===== src/rtl/usr_pkg.sv =====
// rtl/usr_pkg.sv - shared types and defaults for the universal shift register
package usr_pkg;

  typedef enum logic [1:0] {
    HOLD    = 2'd0,
    SHIFT_R = 2'd1,
    SHIFT_L = 2'd2,
    LOAD    = 2'd3
  } mode_t;

  typedef enum logic {
    DIR_R = 1'b0,
    DIR_L = 1'b1
  } dir_t;

  localparam int DEF_DEPTH = 8;
  localparam int DEF_LANES = 1;

endpackage


===== src/rtl/usr_word_cnt.sv =====
// rtl/usr_word_cnt.sv - modulo-DEPTH shift counter producing the word capture strobe
module usr_word_cnt #(
  parameter int DEPTH = 8
) (
  input  logic clk,
  input  logic rst,
  input  logic en,
  input  logic shift,
  input  logic clear,
  output logic wrap
);

  localparam int CW = (DEPTH > 1) ? $clog2(DEPTH) : 1;
  localparam logic [CW-1:0] LAST = CW'(DEPTH - 1);

  logic [CW-1:0] cnt;

  // Explicit wrap keeps non-power-of-two depths correct.
  assign wrap = en && shift && (cnt == LAST);

  always_ff @(posedge clk) begin
    if (rst) begin
      cnt <= '0;
    end else if (en) begin
      if (clear) begin
        cnt <= '0;
      end else if (shift) begin
        cnt <= wrap ? '0 : cnt + CW'(1);
      end
    end
  end

endmodule


===== src/rtl/universal_shift_reg.sv =====
// rtl/universal_shift_reg.sv - multi-lane hold/shift/load register with word capture
module universal_shift_reg
  import usr_pkg::*;
#(
  parameter int DEPTH = DEF_DEPTH,
  parameter int LANES = DEF_LANES
) (
  input  logic                   clk,
  input  logic                   rst,
  input  logic                   en,
  input  logic [1:0]             mode,
  input  logic [LANES-1:0]       si,
  input  logic [DEPTH*LANES-1:0] pin,
  output logic [LANES-1:0]       out,
  output logic [DEPTH*LANES-1:0] q,
  output logic [DEPTH*LANES-1:0] word_out,
  output logic                   word_valid
);

  logic [DEPTH*LANES-1:0] q_next;
  dir_t                   dir;
  dir_t                   dir_next;
  logic                   shift;
  logic                   load;
  logic                   wrap;

  // Stage i occupies q[i*LANES +: LANES]; right shifts move toward higher stages.
  always_comb begin
    q_next   = q;
    dir_next = dir;
    shift    = 1'b0;
    load     = 1'b0;
    case (mode_t'(mode))
      SHIFT_R: begin
        q_next   = {q[(DEPTH-1)*LANES-1:0], si};
        dir_next = DIR_R;
        shift    = 1'b1;
      end
      SHIFT_L: begin
        q_next   = {si, q[DEPTH*LANES-1:LANES]};
        dir_next = DIR_L;
        shift    = 1'b1;
      end
      LOAD: begin
        q_next = pin;
        load   = 1'b1;
      end
      default: ;
    endcase
  end

  usr_word_cnt #(.DEPTH(DEPTH)) u_word_cnt (
    .clk   (clk),
    .rst   (rst),
    .en    (en),
    .shift (shift),
    .clear (load),
    .wrap  (wrap)
  );

  always_ff @(posedge clk) begin
    if (rst) begin
      q          <= '0;
      dir        <= DIR_R;
      word_out   <= '0;
      word_valid <= 1'b0;
    end else if (en) begin
      q          <= q_next;
      dir        <= dir_next;
      word_valid <= wrap;
      if (wrap) begin
        word_out <= q_next;
      end
    end else begin
      word_valid <= 1'b0;
    end
  end

  assign out = (dir == DIR_R) ? q[DEPTH*LANES-1 -: LANES] : q[LANES-1:0];

endmodule


===== config.mk =====
export PLATFORM = ihp-sg13g2
export DESIGN_NAME = universal_shift_reg
export DESIGN_NICKNAME = d
export VERILOG_FILES = /design/src/rtl/usr_pkg.sv /design/src/rtl/usr_word_cnt.sv /design/src/rtl/universal_shift_reg.sv
export SDC_FILE = /design/constraint.sdc
export NUM_CORES = 1
export LEC_CHECK = 0
export BUFFER_PORTS_ARGS = -buffer_cell sg13g2_buf_2
export CAP_MARGIN = 20
export CORE_MARGIN = 20
export CORE_UTILIZATION = 28
export DETAILED_ROUTE_END_ITERATION = 8
export MAX_ROUTING_LAYER = Metal4
export PLACE_DENSITY = 0.45
export SETUP_SLACK_MARGIN = 0.4
export SLEW_MARGIN = 20
export SYNTH_ARGS = -nofsm -noshare
export SYNTH_HDL_FRONTEND = slang
export SYNTH_SLANG_ARGS = --single-unit

===== constraint.sdc =====
create_clock -name clk -period 1.05 [get_ports clk]
set_input_delay 0.21 -clock clk [delete_from_list [all_inputs] [get_ports clk]]
set_output_delay 0.21 -clock clk [all_outputs]
set_load 0.03 [all_outputs]

; Yosys cells after proc, flatten, opt, wreduce, memory -nomap -nowiden
; Cells that the tools add are included.
[totals]
regBits = 21
input_bits = 14
out_inout_bits = 18
wordCells = 28
[classes]
addsub = 1
n_eq_ne = 4
mux = 8
bitwise = 1
reduce_logical = 9
[ops]
columns = operator, n
row1 = $pmux W8 S3, 1
row2 = $mux W3, 3
row3 = $reduce_and A2 Y1, 3
row4 = $eq A2 B2 Y1 const B, 2
row5 = $reduce_bool A2 Y1, 2
row6 = $reduce_or A2 Y1, 2
row7 = $add A3 B1 Y3 const B, 1
row8 = $eq A3 B3 Y1 const B, 1
row9 = $mux W1, 3
row10 = $eq A2 B1 Y1 const B, 1
row11 = $logic_and A1 B1 Y1, 2
row12 = $pmux W1 S2, 1
row13 = $not A1 Y1, 1

; Logic depth before layout (Yosys ltp)
; Gate-level depths: netlist of run 1.
[logic_depth]
depth_word = 8
depth_mapped = 5
ltp_nobuf = 3

; Hierarchy
; A second synthesis of run 1 with hierarchy kept.
[hier_totals]
cells_unflattened = 113
area_unflattened_um2 = 2173.7
[modules_own_cells]
columns = module, instances, cells_per_inst, area_per_inst_um2, seq_area_each_um2
row1 = universal_shift_reg, 1, 93, 1852.5, 881.8
row2 = usr_word_cnt, 1, 20, 321.1, 147.0

; Least setup slack after synthesis of run 1
; Ideal clock, no wire load.
[synth_timing]
kind = input to register
from = input en
to = register word_out[7]
setup_time_ns = 0.119
arrival_time_ns = 0.761
setup_slack_ns = 0.170
cell_stages = 5
cell_sequence = buf_2 -> and4_1 -> buf_1 -> a21oi_1 -> a21o_1
[synth_between]
elab_chain_len = 3
[synth_rtl]
columns = element, line_no
row1 = "start, declared", universal_shift_reg.sv:10  ; input logic en,
row2 = $logic_and A1 B1 Y1 (2 in series), usr_word_cnt.sv:19  ; assign wrap = en && shift && (cnt == LAST);
row3 = $reduce_and A2 Y1 (no line) (*), n/a
row4 = "end signal, assigned", universal_shift_reg.sv:72  ; word_out <= q_next;
row5 = "end, declared", universal_shift_reg.sv:16  ; output logic [DEPTH*LANES-1:0] word_out,
; Every way passes the cells marked *; elsewhere a longest branch is shown, timed or not.
; A chain may end at the register's enable or synchronous reset.

; Worst setup path in the final report of run 1
[layout_timing]
from = register dir
to = output out
[layout_between]
elab_chain_len = 1
[layout_rtl]
columns = element, line_no
row1 = "start, declared", universal_shift_reg.sv:21  ; dir_t dir;
row2 = "start signal, assigned", universal_shift_reg.sv:69  ; dir <= dir_next;
row3 = $mux W1, universal_shift_reg.sv:79  ; assign out = (dir == DIR_R) ? q[DEPTH*LANES-1 -: LANES] : q[LANES-1:0];
row4 = "end, declared", universal_shift_reg.sv:14  ; output logic [LANES-1:0] out,
; No other way between the ends.

==> impl_metrics.tcl, run 1 <==
set metrics [dict create \
    finClkSkew_ns 0.004032 \
    layoutNonFillerInstCount 207 \
    die_h_microns 128.2 \
    cts.sinks 21 \
    drv_slew 0 \
    synth.avg_cell_area_sq_um 18.93 \
    powerDensity_nw_per_um2 513.2 \
    overflow 0 \
    drive_gt1_share_pct 48.31 \
    hold_end "word_out[6]$_SDFFE_PP0P_" \
    status "finished, final reports clean" \
    grt_max_degree 9 \
    initial_core_util_pct 29.81 \
    ys_seq_area_share_pct 47.25 \
    cts_tree "done" \
    hold_buffers 0 \
    insertion_delay_ns 0.19 \
    rsz0062_at_grt "true" \
    synthCells 115 \
    pwr-share-comb_pct 18.6 \
    seq_power_share_pct 61.5 \
    via_per_inst 5.271 \
    root_buffer "buf_4" \
    switchingPower_uw 357.5 \
    end_kind "primary output" \
    max-vdd-ir-drop_mv 4.011 \
    place_hpwl_microns 3777 \
    setup_viol 0 \
    gp_congestion 0.6156 \
    most-common-layout-cells "buf_1 (27), dfrbpq_2 (21), tiehi (21), buf_8 (21), buf_2 (16)" \
    tightest_slew_ns 0.2357 \
    die_area_sq_um 16430 \
    cp.required_ns 0.84 \
    syn_to_final_growth_pct 66.58 \
    crit_type "flip-flop to primary output" \
    fill_cells 431 \
    grt_use_total_pct 6.207 \
    rows 22 \
    dr.pass1.iters 4 \
    wirelength_microns 5053 \
    nets 220 \
    crit_fanout 2 \
    grt_pass1_wl_microns 7790 \
    ioPinCount 32 \
    cellInternalPower_uw 1504 \
    reg2reg_from "q[0]$_SDFFE_PP0P_" \
    p_leak_uw 0.2609 \
    final_common_cell "buf_1" \
    max_clock_freq_mhz 1179 \
    die_x_microns 128.2 \
    wl_per_cell_microns 24.41 \
    reg2reg_to "word_out[1]$_SDFFE_PP0P_" \
    taps 0 \
    fin_crit_sh_pct 80.75 \
    ys_ff_latch 21 \
    drt_iter0_drc 37 \
    fp.coreArea_sq_um 7305 \
    route.vias.total 1091 \
    max_cap_viol_count 0 \
    numCtsBuffers 5 \
    clk_pin_slew_ns 0.04 \
    switching_share_pct 19.20 \
    ys_types 27 \
    hold_start "rst" \
    cp.arrival_ns 0.64 \
    r2r_setup_slack_ns 0.22 \
    ctsHtreeMaxLevel 2 \
    crit_path_start_kind "flip-flop" \
    finalPower_uw 1862 \
    grt_pass1_vias 1220 \
    rr_worst_depth 4 \
    antenna_found_initial 0 \
    drv_fanout 0 \
    fin_crit_ns 0.8478 \
    synth_warnings 1 \
    hold_viol 0 \
    ant_nets 0 \
    io_buffer_count 31 \
    clock_power_share_pct 19.9 \
    n_antenna_cell 0 \
    relSlewSlack_pct 90.60 \
    dp.cells 171 \
    clockBufferDepth 2 \
    hp-class "primary input to flip-flop" \
    synth_area_sq_um 2177 \
    drc_errors 0 \
    hold_depth 2 \
]
## metrics by stage
stage / worst slack, ns / utilization, % / cell area [sq um] / hold slack [ns] / TNS (ns)
2_1_floorplan: 0.1956 / - / 2491 / 0.2732 / 0
3_3_place_gp: -0.007786 / 36.81 / 2689 / 0.2778 / -0.01705
3_5_place_dp: -0.02715 / 36.81 / 2689 / 0.2813 / -0.06434
4_1_cts: 0.1831 / 46.55 / 3400 / 0.1885 / 0
5_1_grt: 0.1691 / 49.65 / 3627 / 0.1945 / 0
6_report: 0.2022 / 49.65 / 3627 / 0.1954 / 0
## cell type report
cell class	count	area, sq um	share of cell area, %
clock buffers	5	72.58	2.001
multi-input cells	79	1139	31.42
clock inverters	3	16.33	0.4502
inverters	3	29.03	0.8004
flip-flops and latches	21	1067	29.41
repair buffers	75	1150	31.72
tie cells	21	152.4	4.202
## cells by family after synthesis
family / count (synthesis) / synth area share, %
simple gates: 49 / 20.42
flops: 21 / 47.25
compound gates: 19 / 8.665
buf+inv: 14 / 7.167
mux: 9 / 14.83
xor+xnor: 2 / 1.333
other cells: 1 / 0.3333
## worst max-delay path: stages, from the launching register on
cell      delay [ns]
dfrbpq_2        0.19
mux2_1          0.16
buf_4           0.10
## synth_stat cells
| cell | instances | area, sq um |
|---|---|---|
| dfrbpq_1 | 21 | 1029 |
| nor2_1 | 17 | 123.4 |
| nor3_1 | 14 | 127.0 |
| a21oi_1 | 11 | 99.79 |
| mux4_1 | 8 | 304.8 |
| nor4_1 | 7 | 76.20 |
| buf_1 | 5 | 36.29 |
| o21ai_1 | 4 | 36.29 |
| buf_8 | 3 | 70.76 |
| inv_1 | 3 | 16.33 |
| a221oi_1 | 2 | 29.03 |
| buf_2 | 2 | 18.14 |
| nand2_1 | 2 | 14.52 |
| nor2b_1 | 2 | 18.14 |
| or2_1 | 2 | 18.14 |
| a21o_1 | 1 | 12.70 |
| a22oi_1 | 1 | 10.85 |
| and4_1 | 1 | 14.52 |
| buf_4 | 1 | 14.52 |
| mux2_1 | 1 | 18.14 |
| nand2b_1 | 1 | 9.072 |
| nand3_1 | 1 | 9.072 |
| nand3b_1 | 1 | 12.70 |
| nor4_2 | 1 | 21.77 |
| tiehi | 1 | 7.258 |
| xnor2_1 | 1 | 14.52 |
| xor2_1 | 1 | 14.52 |
## state kept, by name (all words and copies together) (netlist names)
| signal | flops |
|---|---|
| dir | 1 |
| q | 8 |
| u_word_cnt.cnt | 3 |
| word_out | 8 |
| word_valid | 1 |
## routing by layer
layer,GRT usage [%],up-vias,routed length (microns)
Metal5,-,-,0
Metal1,-,607,-
Metal3,7.348,12,2269
Metal2,10.91,472,2719
Metal4,0,0,64
## power by group through the flow
stage | clock network, uW | registers (uW) | logic (uW)
after global routing | 418 | 1150 | 370
final | 370 | 1140 | 347
after detailed placement | 0 | 1160 | 230
after CTS | 389 | 1140 | 308
after global placement | 0 | 1150 | 229
after floorplan | 0 | 1170 | 157
## worst max-delay path by stage
| stage | start | end | slack [ns] | cells past startpoint |
|---|---|---|---|---|
| after floorplan | mode[0] | word_out[7]$_SDFFE_PP0P_ | 0.20 | 4 |
| after global placement | mode[1] | word_out[0]$_SDFFE_PP0P_ | -0.008 | 5 |
| after CTS | u_word_cnt.cnt[1]$_SDFFE_PP0P_ | word_out[7]$_SDFFE_PP0P_ | 0.18 | 4 |
| after global routing | q[7]$_SDFFE_PP0P_ | out | 0.17 | 2 |
| after detailed placement | mode[1] | word_out[0]$_SDFFE_PP0P_ | -0.03 | 5 |
| final | dir$_SDFFE_PP0P_ | out | 0.20 | 2 |
## timing repair
action                                  CTS  global route
resized for setup                        75            20
setup buffers                            21             7
endpoints found under the setup margin   39            39
pin swaps                                14            13
Note: power is estimated with default switching activity, not from simulation.
==> run 2, diff against run 1 <==
Clock period 1.05 ns to 0.8 ns, I/O delays scaled along.
==> run 2 against run 1 <==
Effect of this change:
- the run now ends with negative setup slack unresolved
- setup slack worse by 0.26 ns
- total power rose by 35%
- via count up 3.8%
- final area grew 7.3%
- utilization increased by 3.6 points
- routed wire length grew 2.2%
- die area did not move
- clock skew rose by 0.0032 ns
==> impl_metrics.tcl, run 2 (synthesized netlist as in run 1, its figures left out) <==
set metrics [dict create \
    io_buffer_count 31 \
    crit_fanout 3 \
    die_area_sq_um 16430 \
    top_regs "q (8), word_out (8), u_word_cnt.cnt (3)" \
    clockBufferDepth 2 \
    tightest_slew_ns 0.2070 \
    end_kind "primary output" \
    metal2_length_microns 2746 \
    antenna_found_initial 0 \
    grt_pass1_vias 1269 \
    drive_gt1_share_pct 53.70 \
    drt_iter0_drc 43 \
    ctsHtreeMaxLevel 2 \
    finalSetupTns_ns -0.1678 \
    route.vias.total 1133 \
    wirelength_microns 5164 \
    place_hpwl_microns 3791 \
    drc_errors 0 \
    die_x_microns 128.2 \
    n_antenna_cell 0 \
    crit_type "flip-flop to primary output" \
    clk_pin_slew_ns 0.05 \
    numCtsBuffers 5 \
    relSlewSlack_pct 91.74 \
    cp.arrival_ns 0.70 \
    via_per_inst 5.245 \
    wl_metal3_microns 2357 \
    syn_to_final_growth_pct 78.75 \
    ant_nets 0 \
    initial_core_util_pct 29.81 \
    wl_metal4_microns 60 \
    dr.pass1.iters 4 \
    root_buffer "buf_4" \
    ioPinCount 32 \
    drv_slew 0 \
    hold_viol 0 \
    p_leak_uw 0.2503 \
    drv_fanout 0 \
    gp_congestion 0.6271 \
    hp-class "primary input to flip-flop" \
    max_clock_freq_mhz 1164 \
    fill_cells 407 \
    final_common_cell "buf_1" \
    finClkSkew_ns 0.007228 \
    cp.required_ns 0.64 \
    powerDensity_nw_per_um2 646.1 \
    wl_per_cell_microns 23.91 \
    violations "negative setup slack" \
    max_cap_viol_count 0 \
    die_h_microns 128.2 \
    grt_max_degree 9 \
    fp.coreArea_sq_um 7305 \
    status "complete, but fails checks" \
    insertion_delay_ns 0.19 \
    max-vdd-ir-drop_mv 4.170 \
    taps 0 \
    grt_use_total_pct 6.155 \
    overflow 0 \
    most-common-layout-cells "buf_1 (30), buf_8 (29), dfrbpq_2 (21), tiehi (21), buf_2 (18)" \
    nets 229 \
    fin_crit_ns 0.8590 \
    top_layer_used "Metal4" \
    rsz0062_at_grt "true" \
    crit_path_start_kind "flip-flop" \
    setup_viol 5 \
    cts_tree "done" \
    hold_buffers 0 \
    setup_ws_ns -0.05904 \
    grt_pass1_wl_microns 7956 \
    rows 22 \
    fin_crit_sh_pct 107.4 \
    cts.sinks 21 \
    final_util_pct 53.28 \
]
==> run 2: worst paths after layout <==
path,from,to,slack (ns),cells after the start
hold reg to reg,word_out[6]$_SDFFE_PP0P_,word_out[6]$_SDFFE_PP0P_,0.30,2
setup reg to reg,u_word_cnt.cnt[0]$_SDFFE_PP0P_,word_out[7]$_SDFFE_PP0P_,-0.03,4
setup / recovery,q[0]$_SDFFE_PP0P_,out,-0.06,3
hold / removal,rst,q[0]$_SDFFE_PP0P_,0.19,2
==> run 2: report_power, final <==
group	switching, uW	total, uW	internal [uW]
logic	216	515	298
clock network	256	499	242
registers	29.0	1500	1470
total	502	2510	2010
==> run 2: area by class of cell <==
class	instances	area, sq um	share of cell area, %
Clock buffer	5	72.58	1.865
Sequential cell	21	1067	27.41
Timing Repair Buffer	84	1352	34.73
Clock inverter	3	16.33	0.4196
Tie cell	21	152.4	3.916
Inverter	3	29.03	0.7459
Multi-Input combinational cell	79	1203	30.91
==> run 2: routing by layer <==
metal	vias to the layer above	global-route usage, %
Metal5	-	-
Metal4	0	0
Metal3	13	7.326
Metal2	494	10.77
Metal1	626	-
==> run 2: timing repair <==
item	CTS	global route
endpoints found under the hold margin	0	0
setup buffers	13	4
resized for setup	91	18
endpoints found under the setup margin	39	39
pin swaps	13	11
==> run 2: through the flow <==
stage / setup WS (ns) / instance area (sq um) / hold WS [ns] / std cells / total power [uW]
finish: -0.05904 / 3892 / 0.1886 / 216 / 2515
global placement: -0.1836 / 2908 / 0.2749 / 191 / 1853
floorplan: -0.004397 / 2497 / 0.2232 / 135 / 1739
global route: -0.09257 / 3892 / 0.1870 / 216 / 2605
CTS: -0.05866 / 3738 / 0.1817 / 212 / 2489
detailed placement: -0.1730 / 2908 / 0.2835 / 191 / 1854
==> run 2: critical path: stages (launching register included) <==
cell,delay [ns]
dfrbpq_2,0.21
buf_8,0.08
mux2_2,0.13
buf_8,0.09
==> run 3, diff against run 2 <==
--- a/config.mk
+++ b/config.mk
@@ -17,3 +17,4 @@
 export SYNTH_ARGS = -nofsm -noshare
 export SYNTH_HDL_FRONTEND = slang
+export SYNTH_HIERARCHICAL = 1
 export SYNTH_SLANG_ARGS = --single-unit
==> constraint.sdc (replaced) <==
create_clock -name clk -period 0.8 [get_ports clk]
set_input_delay 0.08 -clock clk [delete_from_list [all_inputs] [get_ports clk]]
set_output_delay 0.08 -clock clk [all_outputs]
set_load 0.03 [all_outputs]
==> run 3 against run 2 <==
Effect of this change:
- the run still ends with negative setup slack unresolved
- clock skew about the same
- worst hold slack got worse by 0.11 ns
- final area decreased by 8.8%
- utilization decreased by 4.7 points
- die area decreased by 0.11%
- global-route usage decreased by 0.25 points
- routed wire length decreased by 3.1%
- total power decreased by 7.6%
- area after synthesis decreased by 0.17%
- fmax decreased by 9.2%
- non-clock buffer count decreased by 13
- critical path type is now flip-flop to flip-flop
- highest routed layer unchanged
==> impl_metrics.tcl, run 3 <==
set metrics [dict create \
    status "complete, but fails checks" \
    violations "negative setup slack" \
    ys_types 24 \
    root_buffer "buf_4" \
    synth_top_area_share_pct 47.33 \
    worst-path-stages 6 \
    ioPinCount 32 \
    synth_area_sq_um 2174 \
    path_buf_inv 1 \
    cp.arrival_ns 1.01 \
    synthTopCellsByArea "dfrbpq_1 (47%), mux4_1 (14%), a21oi_1 (6.7%), nand2_1 (6.0%), nor2b_1 (3.8%)" \
    drt_iter0_drc 59 \
    reg2reg_to "word_out[5]$_SDFFE_PP0P_" \
    cts_tree "done" \
    crit_fanout 4 \
    via_per_inst 5.132 \
    grt_pass1_wl_microns 7437 \
    antenna_found_initial 0 \
    metal2_length_microns 2795 \
    tightest_slew_ns 0.1553 \
    grt_max_degree 9 \
    synthCells 113 \
    route.vias.total 1047 \
    synth_common_cells "dfrbpq_1 (21), nand2_1 (18), a21oi_1 (16), nor2_1 (9), nor2b_1 (9)" \
    final_common_cell "buf_8" \
    slowest_delay_ns 0.19 \
    max-vdd-ir-drop_mv 10.80 \
    io_buffer_count 31 \
    clk_pin_slew_ns 0.05 \
    die_area_sq_um 16410 \
    overflow 0 \
    finalPower_uw 2323 \
    crit_end "word_out[5]$_SDFFE_PP0P_" \
    numCtsBuffers 5 \
    syn_to_final_growth_pct 63.36 \
    cp.required_ns 0.87 \
    fin_hold_ws_ns 0.07717 \
    ys_seq_area_share_pct 47.33 \
    path_cells "and3_1 > and3_2 > and2_2 > buf_8 > nand2_2 > a21oi_2" \
    critical_path.top_delay_family "simple AND/OR/NAND/NOR gates" \
    nets 217 \
    ys.flop_type "dfrbpq_1" \
    wirelength_microns 5003 \
    relSlewSlack_pct 93.81 \
    r2r_setup_slack_ns -0.15 \
    wl_per_cell_microns 24.52 \
    hold_buffers 0 \
    powerDensity_nw_per_um2 654.1 \
    dr.pass1.iters 3 \
    wl_metal4_microns 31 \
    die_h_microns 128.1 \
    p_leak_uw 0.2688 \
    grt_pass1_vias 1170 \
    ant_nets 0 \
    wl_metal3_microns 2176 \
    die_x_microns 128.1 \
    setup_viol 9 \
    end_kind "flip-flop" \
    layoutNonFillerInstCount 204 \
    dp.cells 177 \
    drv_slew 0 \
    most-common-layout-cells "buf_8 (22), tiehi (21), buf_2 (21)" \
    ctsHtreeMaxLevel 2 \
    insertion_delay_ns 0.20 \
    crit_path_start_kind "flip-flop" \
    clockBufferDepth 2 \
    top_regs "q (8), word_out (8), u_word_cnt/cnt (3)" \
    fin_crit_sh_pct 118.2 \
    yosys.area.top_type "dfrbpq_1" \
    n_antenna_cell 0 \
    fin_crit_ns 0.9457 \
    initial_core_util_pct 29.76 \
    max_cap_viol_count 0 \
    fp.coreArea_sq_um 7305 \
    synth.avg_cell_area_sq_um 19.24 \
    hp-class "primary input to flip-flop" \
    gp_congestion 0.6360 \
    hold_viol 0 \
    cts.sinks 21 \
    place_hpwl_microns 3582 \
    finClkSkew_ns 0.007658 \
    max_clock_freq_mhz 1057 \
    crit_type "flip-flop to flip-flop" \
    crit_slowest_cell "dfrbpq_1" \
    rr_worst_depth 6 \
    setup_ws_ns -0.1457 \
    fill_cells 428 \
    place_ws_ns -0.2083 \
    synth.most_common_cell "dfrbpq_1" \
    ys_ff_latch 21 \
    drc_errors 0 \
    synth_warnings 4 \
    rows 22 \
    rsz0062_at_grt "true" \
    crit_path_start "u_word_cnt/cnt[1]$_SDFFE_PP0P_" \
    grt_use_total_pct 5.900 \
    drive_gt1_share_pct 54.90 \
    taps 0 \
    reg2reg_from "u_word_cnt/cnt[1]$_SDFFE_PP0P_" \
    drv_fanout 0 \
]
[run 3: cell count changes after synthesis, sizes merged, moves of 4 or more]
cell,delta
a21oi,+10
nor3,-13
nand2,+17
nor2b,+8
buf,-4
nor2,-8
nor4,-7
[run 3: per-stage QoR]
step           TNS (ns)  util [%]  cell area [sq um]
6_report         -1.134     48.61               3551
5_1_grt          -1.415     48.61               3551
4_1_cts          -1.080     43.91               3208
3_5_place_dp     -2.771     36.89               2694
3_3_place_gp     -2.551     36.89               2694
2_1_floorplan   -0.7467         -               2408
[run 3: layer usage]
metal | up-vias | track usage [%] | share of wire, %
Metal4 | 0 | 0 | 0.62
Metal3 | 8 | 6.928 | 43
Metal5 | - | - | 0
Metal2 | 464 | 10.45 | 56
Metal1 | 575 | - | -
[run 3: repair_timing]
action	in CTS	in global routing
pin swaps	5	6
resized for setup	63	31
setup buffers	10	9
endpoints found under the hold margin	0	0
endpoints found under the setup margin	39	39
[run 3: cells by family (layout without fill, tap and decap cells)]
| logic type | after synthesis | after routing | share of synthesized area [%] |
|---|---|---|---|
| AO/OA/AOI/OAI | 23 | 23 | 10.85 |
| XOR/XNOR | 1 | 1 | 0.6678 |
| buffers and inverters | 9 | 81 | 6.427 |
| flip-flops | 21 | 21 | 47.33 |
| multiplexers | 9 | 9 | 14.86 |
| other | 2 | 21 | 0.6678 |
| AND/OR/NAND/NOR | 48 | 48 | 19.20 |
[run 3: worst min-delay path by stage]
| stage | startpoint | to | slack (ns) | depth (start not counted) |
|---|---|---|---|---|
| floorplan | rst | u_word_cnt/cnt[1]$_SDFFE_PP0P_ | 0.13 | 1 |
| global route | rst | u_word_cnt/cnt[1]$_SDFFE_PP0P_ | 0.08 | 2 |
| finish | rst | dir$_SDFFE_PP0P_ | 0.08 | 2 |
| CTS | rst | dir$_SDFFE_PP0P_ | 0.08 | 2 |
| global placement | rst | dir$_SDFFE_PP0P_ | 0.29 | 2 |
| detailed placement | word_out[7]$_SDFFE_PP0P_ | word_out[7]$_SDFFE_PP0P_ | 0.30 | 2 |
[run 3: final cells by class]
type	instances	area [sq um]	share of cell area (%)
tie	21	152.4	4.292
clock buffer	5	72.58	2.044
inverter	2	10.89	0.3066
clock inverter	3	16.33	0.4599
sequential	21	1061	29.89
timing repair buffer	71	1125	31.68
multi-input combinational	81	1112	31.32
[run 3: power by group]
part	total, uW	switching [uW]	internal (uW)
Sequential	1470	17.9	1450
Clock	505	263	242
Combinational	345	148	196
